[src/rtl/poly_bank_io_if.sv]
// Stream and bank-port bundle for poly_bank_io: host coefficient streams in/out,
// plus the row-wide write and read ports of the banked memory.
interface poly_bank_io_if #(
  parameter int D_WIDTH = 17,
  parameter int BN      = 16,
  parameter int LANES   = 4,
  parameter int ADDR_W  = 8
);
  logic                     in_valid;
  logic                     in_ready;
  logic [LANES*D_WIDTH-1:0] in_data;
  logic                     out_valid;
  logic                     out_ready;
  logic [LANES*D_WIDTH-1:0] out_data;
  logic                     out_last;
  logic [BN-1:0]            wr_en;
  logic [ADDR_W-1:0]        wr_addr;
  logic [BN*D_WIDTH-1:0]    wr_data;
  logic                     rd_en;
  logic [ADDR_W-1:0]        rd_addr;
  logic [BN*D_WIDTH-1:0]    rd_data;

  modport slave (
    input  in_valid, in_data, out_ready, rd_data,
    output in_ready, out_valid, out_data, out_last,
           wr_en, wr_addr, wr_data, rd_en, rd_addr
  );

  modport master (
    output in_valid, in_data, out_ready, rd_data,
    input  in_ready, out_valid, out_data, out_last,
           wr_en, wr_addr, wr_data, rd_en, rd_addr
  );
endinterface

[src/rtl/poly_bank_io.sv]
// Streaming load/unload engine for the banked polynomial memory.
// Coefficient i lives in bank i%BN, row i/BN; LANES coefficients per beat.
module poly_lane_chk #(
  parameter int D_WIDTH = 17
) (
  input  logic [D_WIDTH-1:0] coef,
  input  logic [D_WIDTH-1:0] modulus,
  output logic               over
);
  assign over = (coef >= modulus);
endmodule

module poly_bank_io #(
  parameter int D_WIDTH = 17,
  parameter int BN      = 16,
  parameter int MA      = 256,
  parameter int LANES   = 4,
  parameter int ADDR_W  = $clog2(MA)
) (
  input  logic               clk,
  input  logic               rst,
  input  logic [D_WIDTH-1:0] modulus,
  input  logic               start_load,
  input  logic               start_unload,
  output logic               busy,
  output logic               done,
  output logic               err_range,
  poly_bank_io_if.slave      bus
);
  localparam int BPR = BN / LANES;
  localparam int BW  = (BPR > 1) ? $clog2(BPR) : 1;
  localparam logic [BW-1:0]     BEAT_LAST = BW'(BPR - 1);
  localparam logic [ADDR_W-1:0] ROW_LAST  = ADDR_W'(MA - 1);

  typedef enum logic [2:0] {IDLE, LOAD, RD_REQ, RD_WAIT, SEND, FIN} state_t;

  typedef logic [BPR-1:0][LANES-1:0][D_WIDTH-1:0] row_t;

  state_t state, nxt;
  logic [ADDR_W-1:0] row;
  logic [BW-1:0]     beat;
  logic [LANES-1:0][D_WIDTH-1:0] in_lanes;
  logic [LANES-1:0]  lane_over;
  row_t              row_buf, wr_row;
  logic [BPR-1:0][LANES-1:0] wr_mask;
  logic acc, hs, last_beat, last_row, kick;

  assign in_lanes  = bus.in_data;
  assign acc       = (state == LOAD) && bus.in_valid;
  assign hs        = (state == SEND) && bus.out_ready;
  assign last_beat = (beat == BEAT_LAST);
  assign last_row  = (row == ROW_LAST);
  assign kick      = (state == IDLE) && (start_load || start_unload);

  for (genvar l = 0; l < LANES; l++) begin : g_lane
    poly_lane_chk #(.D_WIDTH(D_WIDTH)) u_chk (
      .coef(in_lanes[l]), .modulus(modulus), .over(lane_over[l])
    );
  end

  always_ff @(posedge clk or posedge rst) begin
    if (rst) state <= IDLE;
    else     state <= nxt;
  end

  always_comb begin
    nxt           = state;
    busy          = (state != IDLE);
    done          = (state == FIN);
    bus.in_ready  = (state == LOAD);
    bus.rd_en     = (state == RD_REQ);
    bus.rd_addr   = row;
    bus.out_valid = (state == SEND);
    bus.out_data  = '0;
    bus.out_last  = 1'b0;
    unique case (state)
      IDLE:    if (start_load) nxt = LOAD;
               else if (start_unload) nxt = RD_REQ;
      LOAD:    if (acc && last_beat && last_row) nxt = FIN;
      RD_REQ:  nxt = RD_WAIT;
      RD_WAIT: nxt = SEND;
      SEND: begin
        bus.out_data = row_buf[beat];
        bus.out_last = last_beat && last_row;
        if (hs && last_beat) nxt = last_row ? FIN : RD_REQ;
      end
      FIN:     nxt = IDLE;
      default: nxt = IDLE;
    endcase
  end

  // One beat of counters serves both directions; start from IDLE rewinds to coefficient 0.
  always_ff @(posedge clk or posedge rst) begin
    if (rst) begin
      row  <= '0;
      beat <= '0;
    end else if (kick) begin
      row  <= '0;
      beat <= '0;
    end else if (acc || hs) begin
      beat <= last_beat ? '0 : beat + 1'b1;
      if (last_beat) row <= last_row ? '0 : row + 1'b1;
    end
  end

  always_comb begin
    wr_row        = '0;
    wr_mask       = '0;
    wr_row[beat]  = in_lanes;
    wr_mask[beat] = '1;
  end

  always_ff @(posedge clk or posedge rst) begin
    if (rst) begin
      bus.wr_en   <= '0;
      bus.wr_addr <= '0;
      bus.wr_data <= '0;
    end else if (acc) begin
      bus.wr_en   <= wr_mask;
      bus.wr_addr <= row;
      bus.wr_data <= wr_row;
    end else begin
      bus.wr_en   <= '0;
      bus.wr_data <= '0;
    end
  end

  always_ff @(posedge clk or posedge rst) begin
    if (rst)                    row_buf <= '0;
    else if (state == RD_WAIT)  row_buf <= bus.rd_data;
  end

  always_ff @(posedge clk or posedge rst) begin
    if (rst)                        err_range <= 1'b0;
    else if (state == IDLE && start_load) err_range <= 1'b0;
    else if (acc && |lane_over)     err_range <= 1'b1;
  end
endmodule

[src/flat_wrapper.sv]
// flat-port wrapper written by rule: the top's interface ports become plain ports
module poly_bank_io_flat 
#(
  parameter int D_WIDTH = 17,
  parameter int BN      = 16,
  parameter int MA      = 256,
  parameter int LANES   = 4,
  parameter int ADDR_W  = $clog2(MA)
)
  (clk, rst, modulus, start_load, start_unload, busy, done, err_range, bus_in_valid, bus_in_data, bus_out_ready, bus_rd_data, bus_in_ready, bus_out_valid, bus_out_data, bus_out_last, bus_wr_en, bus_wr_addr, bus_wr_data, bus_rd_en, bus_rd_addr);
  poly_bank_io_if #(.D_WIDTH(D_WIDTH), .BN(BN), .LANES(LANES), .ADDR_W(ADDR_W)) bus_i ();
  input  logic clk;
  input  logic rst;
  input  logic [D_WIDTH-1:0] modulus;
  input  logic start_load;
  input  logic start_unload;
  output logic busy;
  output logic done;
  output logic err_range;
  input wire logic [$bits(bus_i.in_valid)-1:0] bus_in_valid;
  input wire logic [$bits(bus_i.in_data)-1:0] bus_in_data;
  input wire logic [$bits(bus_i.out_ready)-1:0] bus_out_ready;
  input wire logic [$bits(bus_i.rd_data)-1:0] bus_rd_data;
  output wire logic [$bits(bus_i.in_ready)-1:0] bus_in_ready;
  output wire logic [$bits(bus_i.out_valid)-1:0] bus_out_valid;
  output wire logic [$bits(bus_i.out_data)-1:0] bus_out_data;
  output wire logic [$bits(bus_i.out_last)-1:0] bus_out_last;
  output wire logic [$bits(bus_i.wr_en)-1:0] bus_wr_en;
  output wire logic [$bits(bus_i.wr_addr)-1:0] bus_wr_addr;
  output wire logic [$bits(bus_i.wr_data)-1:0] bus_wr_data;
  output wire logic [$bits(bus_i.rd_en)-1:0] bus_rd_en;
  output wire logic [$bits(bus_i.rd_addr)-1:0] bus_rd_addr;
  assign bus_i.in_valid = bus_in_valid;
  assign bus_i.in_data = bus_in_data;
  assign bus_i.out_ready = bus_out_ready;
  assign bus_i.rd_data = bus_rd_data;
  assign bus_in_ready = bus_i.in_ready;
  assign bus_out_valid = bus_i.out_valid;
  assign bus_out_data = bus_i.out_data;
  assign bus_out_last = bus_i.out_last;
  assign bus_wr_en = bus_i.wr_en;
  assign bus_wr_addr = bus_i.wr_addr;
  assign bus_wr_data = bus_i.wr_data;
  assign bus_rd_en = bus_i.rd_en;
  assign bus_rd_addr = bus_i.rd_addr;
  poly_bank_io #(.D_WIDTH(D_WIDTH), .BN(BN), .MA(MA), .LANES(LANES), .ADDR_W(ADDR_W)) u_core (.clk(clk), .rst(rst), .modulus(modulus), .start_load(start_load), .start_unload(start_unload), .busy(busy), .done(done), .err_range(err_range), .bus(bus_i));
endmodule
[config.mk]
export PLATFORM = asap7
export DESIGN_NAME = poly_bank_io_flat
export DESIGN_NICKNAME = d
export VERILOG_FILES = /design/src/rtl/poly_bank_io_if.sv /design/src/rtl/poly_bank_io.sv /design/src/flat_wrapper.sv
export SDC_FILE = /design/constraint.sdc
export NUM_CORES = 1
export LEC_CHECK = 0
export ABC_AREA = 1
export BUFFER_PORTS_ARGS = -buffer_cell BUFx2_ASAP7_75t_R
export CORE_ASPECT_RATIO = 0.7
export CORE_MARGIN = 1
export CORE_UTILIZATION = 59
export CORNER = TC
export DETAILED_ROUTE_END_ITERATION = 7
export GPL_TIMING_DRIVEN = 1
export MAX_ROUTING_LAYER = M5
export PLACE_DENSITY = 0.87
export SYNTH_ARGS = -nofsm -noshare
export SYNTH_HDL_FRONTEND = slang
export SYNTH_HIERARCHICAL = 1
export SYNTH_MINIMUM_KEEP_SIZE = 0
export SYNTH_SLANG_ARGS = --single-unit
[constraint.sdc]
# times in ps, capacitances in fF
create_clock -name clk -period 2990 [get_ports clk]
set_input_delay 598 -clock clk [delete_from_list [all_inputs] [get_ports clk]]
set_output_delay 598 -clock clk [all_outputs]
set_load 0.5 [all_outputs]
## After elaboration in Yosys (flattened, before gate mapping)

Cells that the tools add are included.
W data, S select, Z words.

| word-level totals | value |
|---|---|
| register bits after elaboration | 582 |
| output and inout port bits | 379 |
| word-level logic and storage cells | 87 |

| cells by class | value |
|---|---|
| $add $sub $neg | 2 |
| $lt $le $gt $ge | 6 |
| eq/ne operators | 10 |
| mux-type cells | 25 |
| bitwise logic cells | 1 |
| reduce and logical (&&, ||, !) cells | 20 |

Operators by type and width:

| kind | count |
|---|---|
| $and A272 B272 Y272 | 1 |
| $mux W272 | 1 |
| $mux W68 | 3 |
| $bmux W68 S2 | 1 |
| $demux W68 S2 | 1 |
| $ge A17 B17 Y1 | 4 |
| $mux W8 | 4 |
| $mux W16 | 1 |
| $mux W3 | 5 |
| $pmux W3 S5 | 1 |
| $logic_and A1 B1 Y1 | 10 |
| $add A8 B1 Y8 const B | 1 |
| $demux W4 S2 | 1 |
| $eq A8 B8 Y1 const B | 1 |
| $eq A3 B2 Y1 const B | 2 |
| $eq A3 B3 Y1 const B | 2 |
| $mux W2 | 3 |
| $reduce_bool A2 Y1 | 3 |
| $mux W4 | 1 |
| $ne A2 B1 Y1 const B | 2 |
| $reduce_or A4 Y1 | 1 |
| $eq A3 B1 Y1 const B | 1 |
| $logic_not A3 Y1 | 1 |
| $lt A2 B3 Y1 const B | 1 |
| other kinds (9) | 12 |

## Longest topological paths before layout

Gate-level depths: netlist of run 1.

| logic depth | value |
|---|---|
| depth in word-level cells | 6 |
| depth in mapped cells | 10 |
| mapped depth without buffers | 10 |

## Hierarchy

Netlist of run 1, hierarchy kept.

By module, submodules not included:

| module | instances | cells each | area an instance (µm²) | sequential area each (µm²) |
|---|---|---|---|---|
| poly_bank_io | 1 | 2172 | 354.950 | 216.076 |
| poly_lane_chk | 4 | 89 | 9.317 | 0.000 |

## Least setup slack after synthesis of run 1

No wires, ideal clock.

| timing | value |
|---|---|
| path kind | reg-to-output |
| start | register u_core.beat[0] |
| end | output port bus_out_data[58] |
| arrival time | 242.5 ps |
| required time | 2392.0 ps |
| setup slack | 2149.5 ps |
| cell stages (with the launch flop) | 8 |
| buffers on the path | 2 |
| cell sequence | DFFASRHQNx1 > INVx2 > NOR2x1 > INVx2 > BUFx3 > BUFx6f > OAI22x1 > OA21x2 |

| between the ends | value |
|---|---|
| cells in the longest elaborated chain, start to end | 3 |

RTL lines:

| item | RTL line | source |
|---|---|---|
| from (decl) | poly_bank_io.sv:41 | `logic [BW-1:0] beat;` |
| from (signal assigned) | poly_bank_io.sv:101 | `beat <= last_beat ? '0 : beat + 1'b1;` |
| $bmux W68 S2 | poly_bank_io.sv:83 | `bus.out_data = row_buf[beat];` |
| $mux W68 (implied by the code) | poly_bank_io.sv:83 |  |
| $mux W68 | poly_bank_io.sv:76 | `unique case (state)` |
| to (decl) | flat_wrapper.sv:26 | `output wire logic [$bits(bus_i.out_data)-1:0] bus_out_data;` |

No other way between the ends. The select of a mux whose other input is x is not followed.

## Final worst setup path of run 1

| timing | value |
|---|---|
| start | register u_core.beat[0] |
| end | output port bus_out_data[3] |

The elaborated chain is that of the path after synthesis.

==> key figures, run 1 <==
Outcome
  • Status: complete, but fails checks
  • Failing checks: max-slew violations

STA
  • Total count of hold-check failures in the final report: 0
  • Slew Viols, Final: 199
  • Peak clock frequency supported by timing: 837 MHz
  • Slack of the critical path: 1795 ps
  • Least-Margin Pin Slew: 386 ps
  • Shortest clock period the worst path allows after layout: 1195 ps
  • Clk_skew: 10.0 ps
  • Final setup violation count: 0
  • Total Neg Setup Slack: 0 ps
  • RSZ-0062 raised after global routing: false
  • Slew Limit Headroom: -20.7%
  • WHS: 59.1 ps
  • Post-route clock period utilization: 40.0%

Power
  • Design Power: 0.427 mW
  • Cell Pwr Density: 901 nW/um^2
  • Pleak: 328 nW
  • Peak VDD IR: 0.586 mV

Place
  • Post-placement setup slack: 1818 ps
  • Cell Area, Placed: 463 um^2
  • Port buffer count: 741
  • Placed Instances: 3888
  • Routability-driven placement congestion ratio: 0.677
  • HPWL Detailed: 7720 um

Layout
  • Number of nets in the layout: 4082
  • Layout cell share with drive strength beyond 1: 26.1%
  • End-of-flow core utilization: 72.2%
  • Most common cell after layout, fill and taps aside: BUFx2_ASAP7_75t_R
  • Most frequent cells in the layout: BUFx2_ASAP7_75t_R, DFFASRHQNx1_ASAP7_75t_R, TIEHIx1_ASAP7_75t_R
  • Ant diodes: 0
  • Count of placed standard cells in the final layout, fillers left out: 3935
  • Area Growth Syn to Fin: 20.9%
  • Finished layout cell area: 474 um^2

Worst hold path
  • Worst hold start: u_core/err_range
  • Number of cells on the worst hold path: 1
  • Worst hold endpoint: u_core/err_range
  • Class of the tightest hold or removal check: reg2reg

Drt
  • Average wire length per cell after detail routing: 2.60 um
  • Number of DRC violations after detailed-routing iteration 0: 1023
  • Drc violations: 0
  • 1st-pass router iterations: 4
  • Via count: 28455
  • M2 wire length: 2860 um
  • Number of nets with antenna violations after detailed routing: 0
  • Final wirelength: 10200 um
  • M3 wirelength from detailed routing: 4670 um
  • Via/cell ratio: 7.23
  • Routed M4 length: 1740 um

Synth
  • Top cells by area in the synthesized netlist: DFFASRHQNx1_ASAP7_75t_R, NOR2x1_ASAP7_75t_R, AO21x1_ASAP7_75t_R
  • Post-synth top area share: 55.1%
  • Number of different library cells in the post-synthesis netlist: 33
  • Sequential element share of the synthesized area: 55.1%
  • Post-synthesis average cell area: 0.155 um^2
  • Library cell occupying the most area in the post-synthesis netlist: DFFASRHQNx1_ASAP7_75t_R
  • Synthesized area: 392 um^2
  • Flip-flop and latch count after synthesis: 570
  • Synthesis warning total: 37
  • Synth Instances: 2528

Setup path
  • Startpoint Class: flop
  • Type of element capturing the critical path: output port
  • Worst R2R End: u_core/row_buf[204]
  • Beginning of the worst register-to-register path: u_core/state[1]
  • Depth of the most critical reg-to-reg path: 8
  • Data required time of the worst path: 2392 ps
  • Cell-by-cell trace of the critical path: INVx2 > NOR2x1 > INVx3 > BUFx3 > OAI22x1 > OA21x2 > BUFx2
  • Worst R2R Setup Slack: 2329 ps
  • Data arrival time of the critical path: 597 ps
  • Slowest cell on crit path: INVx3_ASAP7_75t_R
  • Max FO, Critical Path: 43
  • Longest individual stage delay on the worst path: 92 ps
  • Worst setup path category: reg2out

Floorplan
  • Effective utilization at floorplan: 59.7%
  • Placeable core region: 657 um^2
  • I/O pins: 742
  • Die width: 32.8 um
  • Die Y: 23.6 um
  • Core Rows: 79
  • Area enclosed by the die boundary: 774 um^2

Clock tree
  • Post_cts resized: 0
  • Root Buffer: BUFx8_ASAP7_75t_R
  • Number of buffers inserted for hold repair after clock tree synthesis: 0
  • Clock buffers created by TritonCTS: 27
  • TritonCTS clock tree: done
  • Bufs on Longest Clock Path: 3
  • Number of clock sinks seen by CTS: 570
  • H-tree depth: 1
  • Post-CTS setup buffer count: 0
  • Clock latency reported for the late side of the worst-skew pair: 102 ps
  • Clock-pin transition on the worst setup and hold timing paths: 19 ps

Global routing
  • Pin count of the biggest net entering global routing: 129
  • First-pass GRT wire length: 15000 um
  • Final global-route overflow total: 0
  • Vias in the first global route: 25505
  • All-Layer GR Usage: 20.2%

Run
  • Max Cap Viol: 0
## cells by family (layout without fill, tap and decap cells)
family,after synthesis,count (layout),synth area share (%)
XOR/XNOR,69,69,2.88
AO/OA/AOI/OAI,550,550,15.0
flip-flops,570,570,55.1
buffers and inverters,551,1191,8.38
other,1,570,0.0112
adder cells (fa/ha/maj),4,4,0.134
AND/OR/NAND/NOR,783,783,18.5
## routing by layer
metal  track usage, %  share of wire [%]  up-vias
M7                  -                  0        -
M6                  -                  0        0
M5               8.00                9.3        0
M4               6.14                 17      679
M3               29.1                 46     2925
M2               34.1                 28    15011
M1                  -                  -     9840
## state kept, by name (all words and copies together) (netlist names)
register and flops:
u_core/bus.wr_addr 8, u_core/beat 2, u_core/bus.wr_data 272, u_core/bus.wr_en 4
u_core/row_buf 272, u_core/bus.rd_addr 8, u_core/state 3, u_core/err_range 1
## cell usage after synthesis (all sizes together)
master,n
NAND3,28
AND4,1
OR4,1
DFFASRHQN,570
AND3,276
OA21,69
OAI21,19
AO21,282
XNOR2,16
AOI21,42
NAND2,101
OR3,1
OAI22,136
NOR3,5
XOR2,53
BUF,171
AOI22,2
MAJ,4
NOR2,365
TIEHI,1
INV,380
AND2,5
## critical path: cells and delay by family, from the launching register on
kind / cells / cell delay, ps
compound gates: 2 / 72
buf+inv: 4 / 222
flops: 1 / 81
simple gates: 1 / 66
## where the power goes
part / switching [mW] / leakage (nW) / internal (mW)
clock: 0.0778 / 16.3 / 0.0695
combinational: 0.0789 / 230 / 0.0407
sequential: 0.00651 / 81.9 / 0.153
## area by class of cell
class / count / area, um^2
inverter: 380 / 16.9
fill: 3116 / 182
tap: 198 / 5.77
multi-input combinational: 1406 / 143
tie: 570 / 24.9
timing repair buffer: 764 / 56.4
clock buffer: 36 / 9.58
clock inverter: 11 / 1.39
sequential: 570 / 216
## worst max path at each step
stage	depth (start not counted)	start	slack, ps	to
finish	7	u_core/beat[0]	1795	bus_out_data[3]
global route	7	u_core/beat[0]	1774	bus_out_data[3]
CTS	8	u_core/beat[0]	1780	bus_out_data[5]
detailed placement	6	rst	1818	u_core/row_buf[64]
global placement	6	rst	1822	u_core/row_buf[64]
floorplan	1	rst	798	u_core/beat[0]
(Power assumes the default switching activity.)
==> run 2, diff against run 1 <==
- CORE_UTILIZATION: 59 -> 50
- PLACE_DENSITY: 0.87 -> 0.79
- clock period: 2990 -> 1060 ps (I/O delays scaled with it)
==> run 2 against run 1 <==
Against the previous run: the run still ends with max-slew violations unresolved; clock power rose to 3.0 times the previous value; sequential share of layout area down 0.34 points; clock skew up 1.4 ps; cell area up 0.76%; highest routed layer unchanged; cell count up 0.71%; critical path depth up 1; combinational power rose to 2.9 times the previous value; sequential power rose to 2.8 times the previous value; first-iteration DRC count down 4.4%; worst setup slack worse by 1600 ps; die area up 17%; sequential cell count unchanged.
==> key figures, run 2 (synthesis gave the netlist of run 1 again) <==
Outcome
  • Status: complete, but fails checks
  • Failing checks: max-slew violations

Global routing
  • Vias in the first global route: 25138 (-1.4%)
  • First-pass GRT wire length: 14900 um (-0.85%)
  • Final global-route overflow total: 0 (unchanged)
  • All-Layer GR Usage: 17.3% (-2.9 points)
  • Pin count of the biggest net entering global routing: 146 (+13%)

STA
  • Final setup violation count: 0 (unchanged)
  • Slew Limit Headroom: -2.71% (+18 points)
  • Total count of hold-check failures in the final report: 0 (unchanged)
  • RSZ-0062 raised after global routing: false
  • Post-route clock period utilization: 77.9%
  • Slew Viols, Final: 24 (-88%)
  • Least-Margin Pin Slew: 329 ps (-57.6 ps)
  • Total Neg Setup Slack: 0 ps (unchanged)
  • Clk_skew: 11.4 ps (+1.42 ps)
  • Peak clock frequency supported by timing: 1210 MHz
  • Slack of the critical path: 234 ps (-1561 ps)
  • Shortest clock period the worst path allows after layout: 826 ps

Layout
  • Most common cell after layout, fill and taps aside: BUFx2_ASAP7_75t_R
  • Final-layout fill cell count: 3886 (+25%)
  • Most frequent cells in the layout: BUFx2_ASAP7_75t_R, DFFASRHQNx1_ASAP7_75t_R, TIEHIx1_ASAP7_75t_R
  • Registers with the most flip-flops: u_core/bus.wr_data x272, u_core/row_buf x272
  • Ant diodes: 0 (unchanged)
  • Count of placed standard cells in the final layout, fillers left out: 3963 (+0.71%)
  • Footprint of the multi-input gates: 143 um^2 (unchanged)
  • Area Growth Syn to Fin: 21.8%
  • Number of nets in the layout: 4088 (+0.15%)
  • Footprint of the flip-flops and latches: 216 um^2 (unchanged)
  • Layout cell share with drive strength beyond 1: 26.3% (+0.20 points)

Setup path
  • Slowest cell on crit path: INVx3_ASAP7_75t_R
  • Type of element capturing the critical path: output port
  • Data arrival time of the critical path: 614 ps (+17 ps)
  • Worst setup path category: reg2out
  • Max FO, Critical Path: 69 (+60%)
  • Startpoint Class: flop
  • Cell-by-cell trace of the critical path: INVx2 > NOR2x1 > BUFx6f > INVx3 > BUFx6f > OAI22x1 > OA21x2 > BUFx2
  • Longest individual stage delay on the worst path: 87 ps (-5 ps)
  • Data required time of the worst path: 848 ps (-1544 ps)
  • Cell with the most instances on the worst path: BUFx6f_ASAP7_75t_R
  • Depth of the most critical reg-to-reg path: 7 (-1)

Power
  • Peak VDD IR: 1.48 mV (+150%)
  • Cell-internal power: 0.770 mW (+190%)
  • Pleak: 334 nW (+1.9%)
  • Proportion of power drawn by flip-flops and latches: 36.5% (-1.0 points)
  • Switching portion of total power: 37.7% (-0.52 points)
  • Sw power: 0.466 mW (+190%)
  • Combinational cell fraction of total power: 27.8% (-0.3 points)
  • Design Power: 1.24 mW (+190%)
  • Cell Pwr Density: 2590 nW/um^2 (+190%)
  • Part of the total power dissipated in the clock network: 35.7% (+1.2 points)

Place
  • Placed Instances: 3908 (+0.51%)
  • HPWL Detailed: 7780 um (+0.80%)
  • Post-placement setup slack: 397 ps (-1421 ps)
  • Port buffer count: 741 (unchanged)
  • Routability-driven placement congestion ratio: 0.649 (-4.2%)

Floorplan
  • Core Rows: 86 (+8.9%)
  • I/O pins: 742 (unchanged)
  • Die width: 35.5 um (+8.1%)
  • Area enclosed by the die boundary: 902 um^2 (+17%)
  • Die Y: 25.4 um (+7.9%)
  • Effective utilization at floorplan: 50.5% (-9.2 points)
  • Placeable core region: 776 um^2 (+18%)

Clock tree
  • Root Buffer: BUFx8_ASAP7_75t_R
  • Clock buffers created by TritonCTS: 28 (+3.7%)
  • H-tree depth: 1 (unchanged)
  • Post_cts resized: 0 (unchanged)
  • Number of clock sinks seen by CTS: 570 (unchanged)
  • Clock latency reported for the late side of the worst-skew pair: 104 ps (about the same)
  • TritonCTS clock tree: done
  • Clock-pin transition on the worst setup and hold timing paths: 20 ps (about the same)
  • Post-CTS setup buffer count: 0 (unchanged)
  • Bufs on Longest Clock Path: 3 (unchanged)
  • Number of buffers inserted for hold repair after clock tree synthesis: 0 (unchanged)

Run
  • Max Cap Viol: 0 (unchanged)

Drt
  • Average wire length per cell after detail routing: 2.60 um (-0.10%)
  • Via count: 28009 (-1.6%)
  • Number of DRC violations after detailed-routing iteration 0: 978 (-4.4%)
  • 1st-pass router iterations: 4 (unchanged)
  • Final wirelength: 10300 um (+0.61%)
  • Via/cell ratio: 7.07 (-2.3%)
  • Number of nets with antenna violations after detailed routing: 0 (unchanged)
  • Drc violations: 0 (unchanged)

Worst hold path
  • Number of cells on the worst hold path: 1 (unchanged)
  • Class of the tightest hold or removal check: reg2reg
## run 2: changes by cell type in the layout (fill, tap and decap cells not counted), moves of 3 or more
cell,before,now
BUFx24_ASAP7_75t_R,0,3
BUFx3_ASAP7_75t_R,18,13
BUFx6f_ASAP7_75t_R,4,10
INVx3_ASAP7_75t_R,7,12
## run 2: power by group through the flow
stage / clock network (mW) / registers, mW / logic [mW]
finish: 0.441 / 0.451 / 0.344
global route: 0.458 / 0.452 / 0.359
CTS: 0.441 / 0.452 / 0.338
detailed placement: 0 / 0.462 / 0.338
global placement: 0 / 0.462 / 0.336
floorplan: 0 / 0.461 / 0.234
## run 2: layer usage
metal / global-route usage [%] / wire, um / vias up
M5: 7.09 / 990 / 0
M3: 24.0 / 4570 / 2514
M1: - / - / 9857
M6: - / 0 / 0
M7: - / 0 / -
M2: 30.1 / 3250 / 14946
M4: 5.08 / 1470 / 692
## run 2: cell type report
class | count | area share, %
timing repair buffer | 769 | 12.2
clock buffer | 39 | 2.22
multi-input combinational | 1406 | 30.0
tie | 570 | 5.22
sequential | 570 | 45.2
tap | 216 | 1.32
inverter | 380 | 3.54
clock inverter | 13 | 0.293
## run 2: worst max-delay path: cells and delay by family, from the launching register on
kind / cells / cell delay [ps]
DFF: 1 / 81
buffers and inverters: 5 / 213
and+or+nand+nor: 1 / 15
AOI/OAI and AO/OA: 2 / 68
## run 2: stage by stage
| stage | util (%) | instance area [um^2] | hold slack (ps) |
|---|---|---|---|
| 6_report | 61.6 | 478 | 62.2 |
| 2_1_floorplan | - | 417 | 55.2 |
| 3_3_place_gp | 59.8 | 464 | 61.1 |
| 5_1_grt | 61.6 | 478 | 64.5 |
| 4_1_cts | 61.4 | 477 | 60.1 |
| 3_5_place_dp | 59.8 | 464 | 60.9 |
## run 2: path summary, 6_finish.rpt
check                            startpoint               endpoint  slack [ps]
setup / recovery             u_core/beat[0]       bus_out_data[62]         234
hold / removal             u_core/err_range       u_core/err_range          62
setup reg to reg            u_core/state[1]    u_core/row_buf[167]         521
hold reg to reg            u_core/err_range       u_core/err_range          62
max in group asynchronous               rst     u_core/row_buf[25]         685
min in group asynchronous               rst  u_core/bus.wr_addr[3]         126
==> run 3, diff against run 2 <==
- ABC_AREA: 1 -> 0
- clock period: 1060 -> 684 ps (I/O delays scaled with it)
==> run 3 against run 2 <==
Against the previous run: area after synthesis up 0.44%; worst hold slack worse by 11 ps; global-route usage rose by 0.41 points; sequential power grew to 3.0 times the previous value; cell count up 3.3%; the run now ends clean; clock-buffer cell count is 3 higher; wire length up 2.8%; sequential share of layout area down 0.42 points; combinational power rose to 4.3 times the previous value; worst setup slack lost 140 ps; critical path type unchanged; utilization grew 0.47 points.
==> key figures, run 3 <==
Outcome
  • Status: complete, no violations

Setup path
  • Slowest cell on crit path: DFFASRHQNx1_ASAP7_75t_R
  • Max FO, Critical Path: 109 (+58%)
  • Data arrival time of the critical path: 450 ps (-164 ps)
  • Longest individual stage delay on the worst path: 73 ps (-14 ps)
  • Cell-by-cell trace of the critical path: BUFx10 > BUFx24 > OA211x2 > OA21x2 > BUFx2
  • Worst setup path category: reg2out
  • Data required time of the worst path: 547 ps (-301 ps)
  • Worst R2R Setup Slack: 210 ps (-311 ps)
  • Type of element capturing the critical path: output port
  • Startpoint Class: flop

Synth
  • Number of different library cells in the post-synthesis netlist: 39 (+18%)
  • Leading post-synthesis cells by instance count: DFFASRHQNx1_ASAP7_75t_R, INVx1_ASAP7_75t_R, OA21x2_ASAP7_75t_R, NAND2x1_ASAP7_75t_R, AND2x2_ASAP7_75t_R
  • Post-synth ARST share: 100% (unchanged)
  • Sequential element share of the synthesized area: 54.8% (-0.24 points)
  • Most common cell in the netlist: DFFASRHQNx1_ASAP7_75t_R
  • Combinational family with the most area after synthesis: simple AND/OR/NAND/NOR gates
  • Synth Instances: 2660 (+5.2%)
  • Top cells by area in the synthesized netlist: DFFASRHQNx1_ASAP7_75t_R, OA21x2_ASAP7_75t_R, NAND2x1_ASAP7_75t_R
  • Post-synthesis average cell area: 0.148 um^2 (-4.5%)
  • Area fraction in compound gates after synthesis: 16.3% (+1.2 points)
  • Library cell occupying the most area in the post-synthesis netlist: DFFASRHQNx1_ASAP7_75t_R
  • Primary FF master, synth: DFFASRHQNx1_ASAP7_75t_R
  • Xor/xnor share of the synthesized area: 1.37% (-1.5 points)
  • Flip-flop and latch count after synthesis: 570 (unchanged)
  • Adder-cell share of the synthesized area: 0.266% (+0.13 points)
  • Synthesis warning total: 37 (unchanged)
  • Post-synth top area share: 54.8% (-0.24 points)
  • Synthesized area: 394 um^2 (+0.44%)
  • Area fraction in and, or, nand and nor cells after synthesis: 17.9% (-0.57 points)

Floorplan
  • Die width: 35.5 um (+0.21%)
  • Placeable core region: 777 um^2 (+0.16%)
  • Core Rows: 86 (unchanged)
  • Die Y: 25.5 um (+0.20%)
  • I/O pins: 742 (unchanged)
  • Effective utilization at floorplan: 50.7% (+0.14 points)
  • Area enclosed by the die boundary: 906 um^2 (+0.41%)

Clock tree
  • Clock buffers created by TritonCTS: 29 (+3.6%)
  • Post-CTS setup buffer count: 0 (unchanged)
  • Post_cts resized: 0 (unchanged)
  • TritonCTS clock tree: done
  • Clock-pin transition on the worst setup and hold timing paths: 20 ps (about the same)
  • Number of clock sinks seen by CTS: 570 (unchanged)
  • Bufs on Longest Clock Path: 3 (unchanged)
  • H-tree depth: 1 (unchanged)
  • Clock latency reported for the late side of the worst-skew pair: 104 ps (about the same)
  • Number of buffers inserted for hold repair after clock tree synthesis: 0 (unchanged)
  • Root Buffer: BUFx8_ASAP7_75t_R

Layout
  • Area Growth Syn to Fin: 22.4%
  • Final-layout fill cell count: 4031 (+3.7%)
  • Ant diodes: 0 (unchanged)
  • End-of-flow core utilization: 62.0% (+0.47 points)
  • Most frequent cells in the layout: BUFx2_ASAP7_75t_R, DFFASRHQNx1_ASAP7_75t_R, TIEHIx1_ASAP7_75t_R
  • Number of nets in the layout: 4217 (+3.2%)
  • Most common cell after layout, fill and taps aside: BUFx2_ASAP7_75t_R
  • Count of placed standard cells in the final layout, fillers left out: 4092 (+3.3%)
  • Registers with the most flip-flops: u_core/bus.wr_data x272, u_core/row_buf x272
  • Layout cell share with drive strength beyond 1: 45.0% (+19 points)

Run
  • Max Cap Viol: 0 (unchanged)

Drt
  • Via/cell ratio: 6.99 (-1.1%)
  • Number of nets with antenna violations after detailed routing: 0 (unchanged)
  • Via count: 28607 (+2.1%)
  • Final wirelength: 10600 um (+2.8%)
  • Number of DRC violations after detailed-routing iteration 0: 841 (-14%)
  • 1st-pass router iterations: 4 (unchanged)
  • M2 wire length: 3410 um (+4.8%)
  • Average wire length per cell after detail routing: 2.58 um (-0.45%)
  • Routed M4 length: 1390 um (-5.9%)
  • M3 wirelength from detailed routing: 4830 um (+5.6%)
  • Drc violations: 0 (unchanged)

Place
  • Post-placement setup slack: 244 ps (-153 ps)
  • Placed Instances: 4036 (+3.3%)
  • Routability-driven placement congestion ratio: 0.672 (+3.6%)
  • Port buffer count: 741 (unchanged)
  • HPWL Detailed: 7880 um (+1.3%)

STA
  • Slew Limit Headroom: 4.62% (+7.3 points)
  • Total count of hold-check failures in the final report: 0 (unchanged)
  • Peak clock frequency supported by timing: 1700 MHz
  • Slack of the critical path: 97.2 ps (-137 ps)
  • Total Neg Setup Slack: 0 ps (unchanged)
  • Post-route clock period utilization: 85.8%
  • Final setup violation count: 0 (unchanged)
  • RSZ-0062 raised after global routing: false
  • Least-Margin Pin Slew: 305 ps (-23.5 ps)
  • Clk_skew: 11.6 ps (+0.131 ps)
  • Shortest clock period the worst path allows after layout: 587 ps
  • Slew Viols, Final: 0 (-100%)
  • WHS: 51.2 ps (-11.0 ps)

Global routing
  • All-Layer GR Usage: 17.7% (+0.41 points)
  • Final global-route overflow total: 0 (unchanged)
  • First-pass GRT wire length: 15200 um (+2.3%)
  • Pin count of the biggest net entering global routing: 198 (+36%)
  • Vias in the first global route: 25581 (+1.8%)

Power
  • Pleak: 358 nW (+7.1%)
  • Peak VDD IR: 4.35 mV (+190%)
  • Cell Pwr Density: 7370 nW/um^2 (+190%)

Worst hold path
  • Class of the tightest hold or removal check: in2reg
==> run 3: cell count changes in the layout (fill, tap and decap cells not counted), moves of 132 or more <==
cell,change
INVx1_ASAP7_75t_R,+140
OA21x2_ASAP7_75t_R,+289
AND2x2_ASAP7_75t_R,+186
AO21x1_ASAP7_75t_R,-270
NOR2x1_ASAP7_75t_R,-339
OR2x2_ASAP7_75t_R,+140
OAI22x1_ASAP7_75t_R,-132
OA211x2_ASAP7_75t_R,+151
NAND2x1_ASAP7_75t_R,+189
AND3x1_ASAP7_75t_R,-190
==> run 3: final timing paths <==
kind	startpoint	endpoint	cells after the start
worst max-delay path	u_core/beat[0]	bus_out_data[41]	5
worst max register to register	u_core/beat[0]	u_core/bus.wr_data[69]	5
min in group asynchronous	rst	u_core/row_buf[73]	2
worst min-delay path	bus_rd_data[9]	u_core/row_buf[9]	2
max in group asynchronous	rst	u_core/bus.wr_data[79]	3
worst min register to register	u_core/row_buf[237]	u_core/row_buf[237]	2
==> run 3: cell families (layout without fill, tap and decap cells) <==
group / after synthesis / in the layout
simple gates: 777 / 777
buf+inv: 684 / 1331
compound gates: 587 / 587
flops: 570 / 570
xor+xnor: 33 / 33
fa+ha+maj: 8 / 8
other cells: 1 / 570
==> run 3: metrics by stage <==
stage | area [um^2] | power [mW]
finish | 482 | 3.55
CTS | 481 | 3.53
floorplan | 419 | 2.61
global placement | 468 | 2.83
global route | 482 | 3.66
detailed placement | 468 | 2.84
==> run 3: layer usage <==
layer / vias up / part of all wire [%] / global-route usage, %
M1: 10071 / - / -
M2: 15401 / 32 / 30.1
M3: 2443 / 46 / 25.8
M4: 692 / 13 / 4.82
M5: 0 / 9.0 / 6.65
M6: 0 / 0 / -
M7: - / 0 / -
==> run 3: where the power goes <==
| part | internal, mW | switching, mW |
|---|---|---|
| logic | 0.790 | 0.701 |
| registers | 1.21 | 0.155 |
| clock network | 0.348 | 0.355 |
| total | 2.34 | 1.21 |
==> run 3: final cells by class <==
type	count	area (um^2)	area share [%]
repair buffers	762	57.7	12.0
clock inverters	11	2.36	0.490
flip-flops and latches	570	216	44.8
well taps	216	6.30	1.31
multi-input cells	1405	141	29.3
tie cells	570	24.9	5.17
inverters	516	22.8	4.73
clock buffers	42	11.0	2.27
==> run 3: worst max-delay path, delay by kind of cell, from the launching register on <==
family                 cells  cell delay, ps
DFF                        1              73
AOI/OAI and AO/OA          2              97
buffers and inverters      3             105
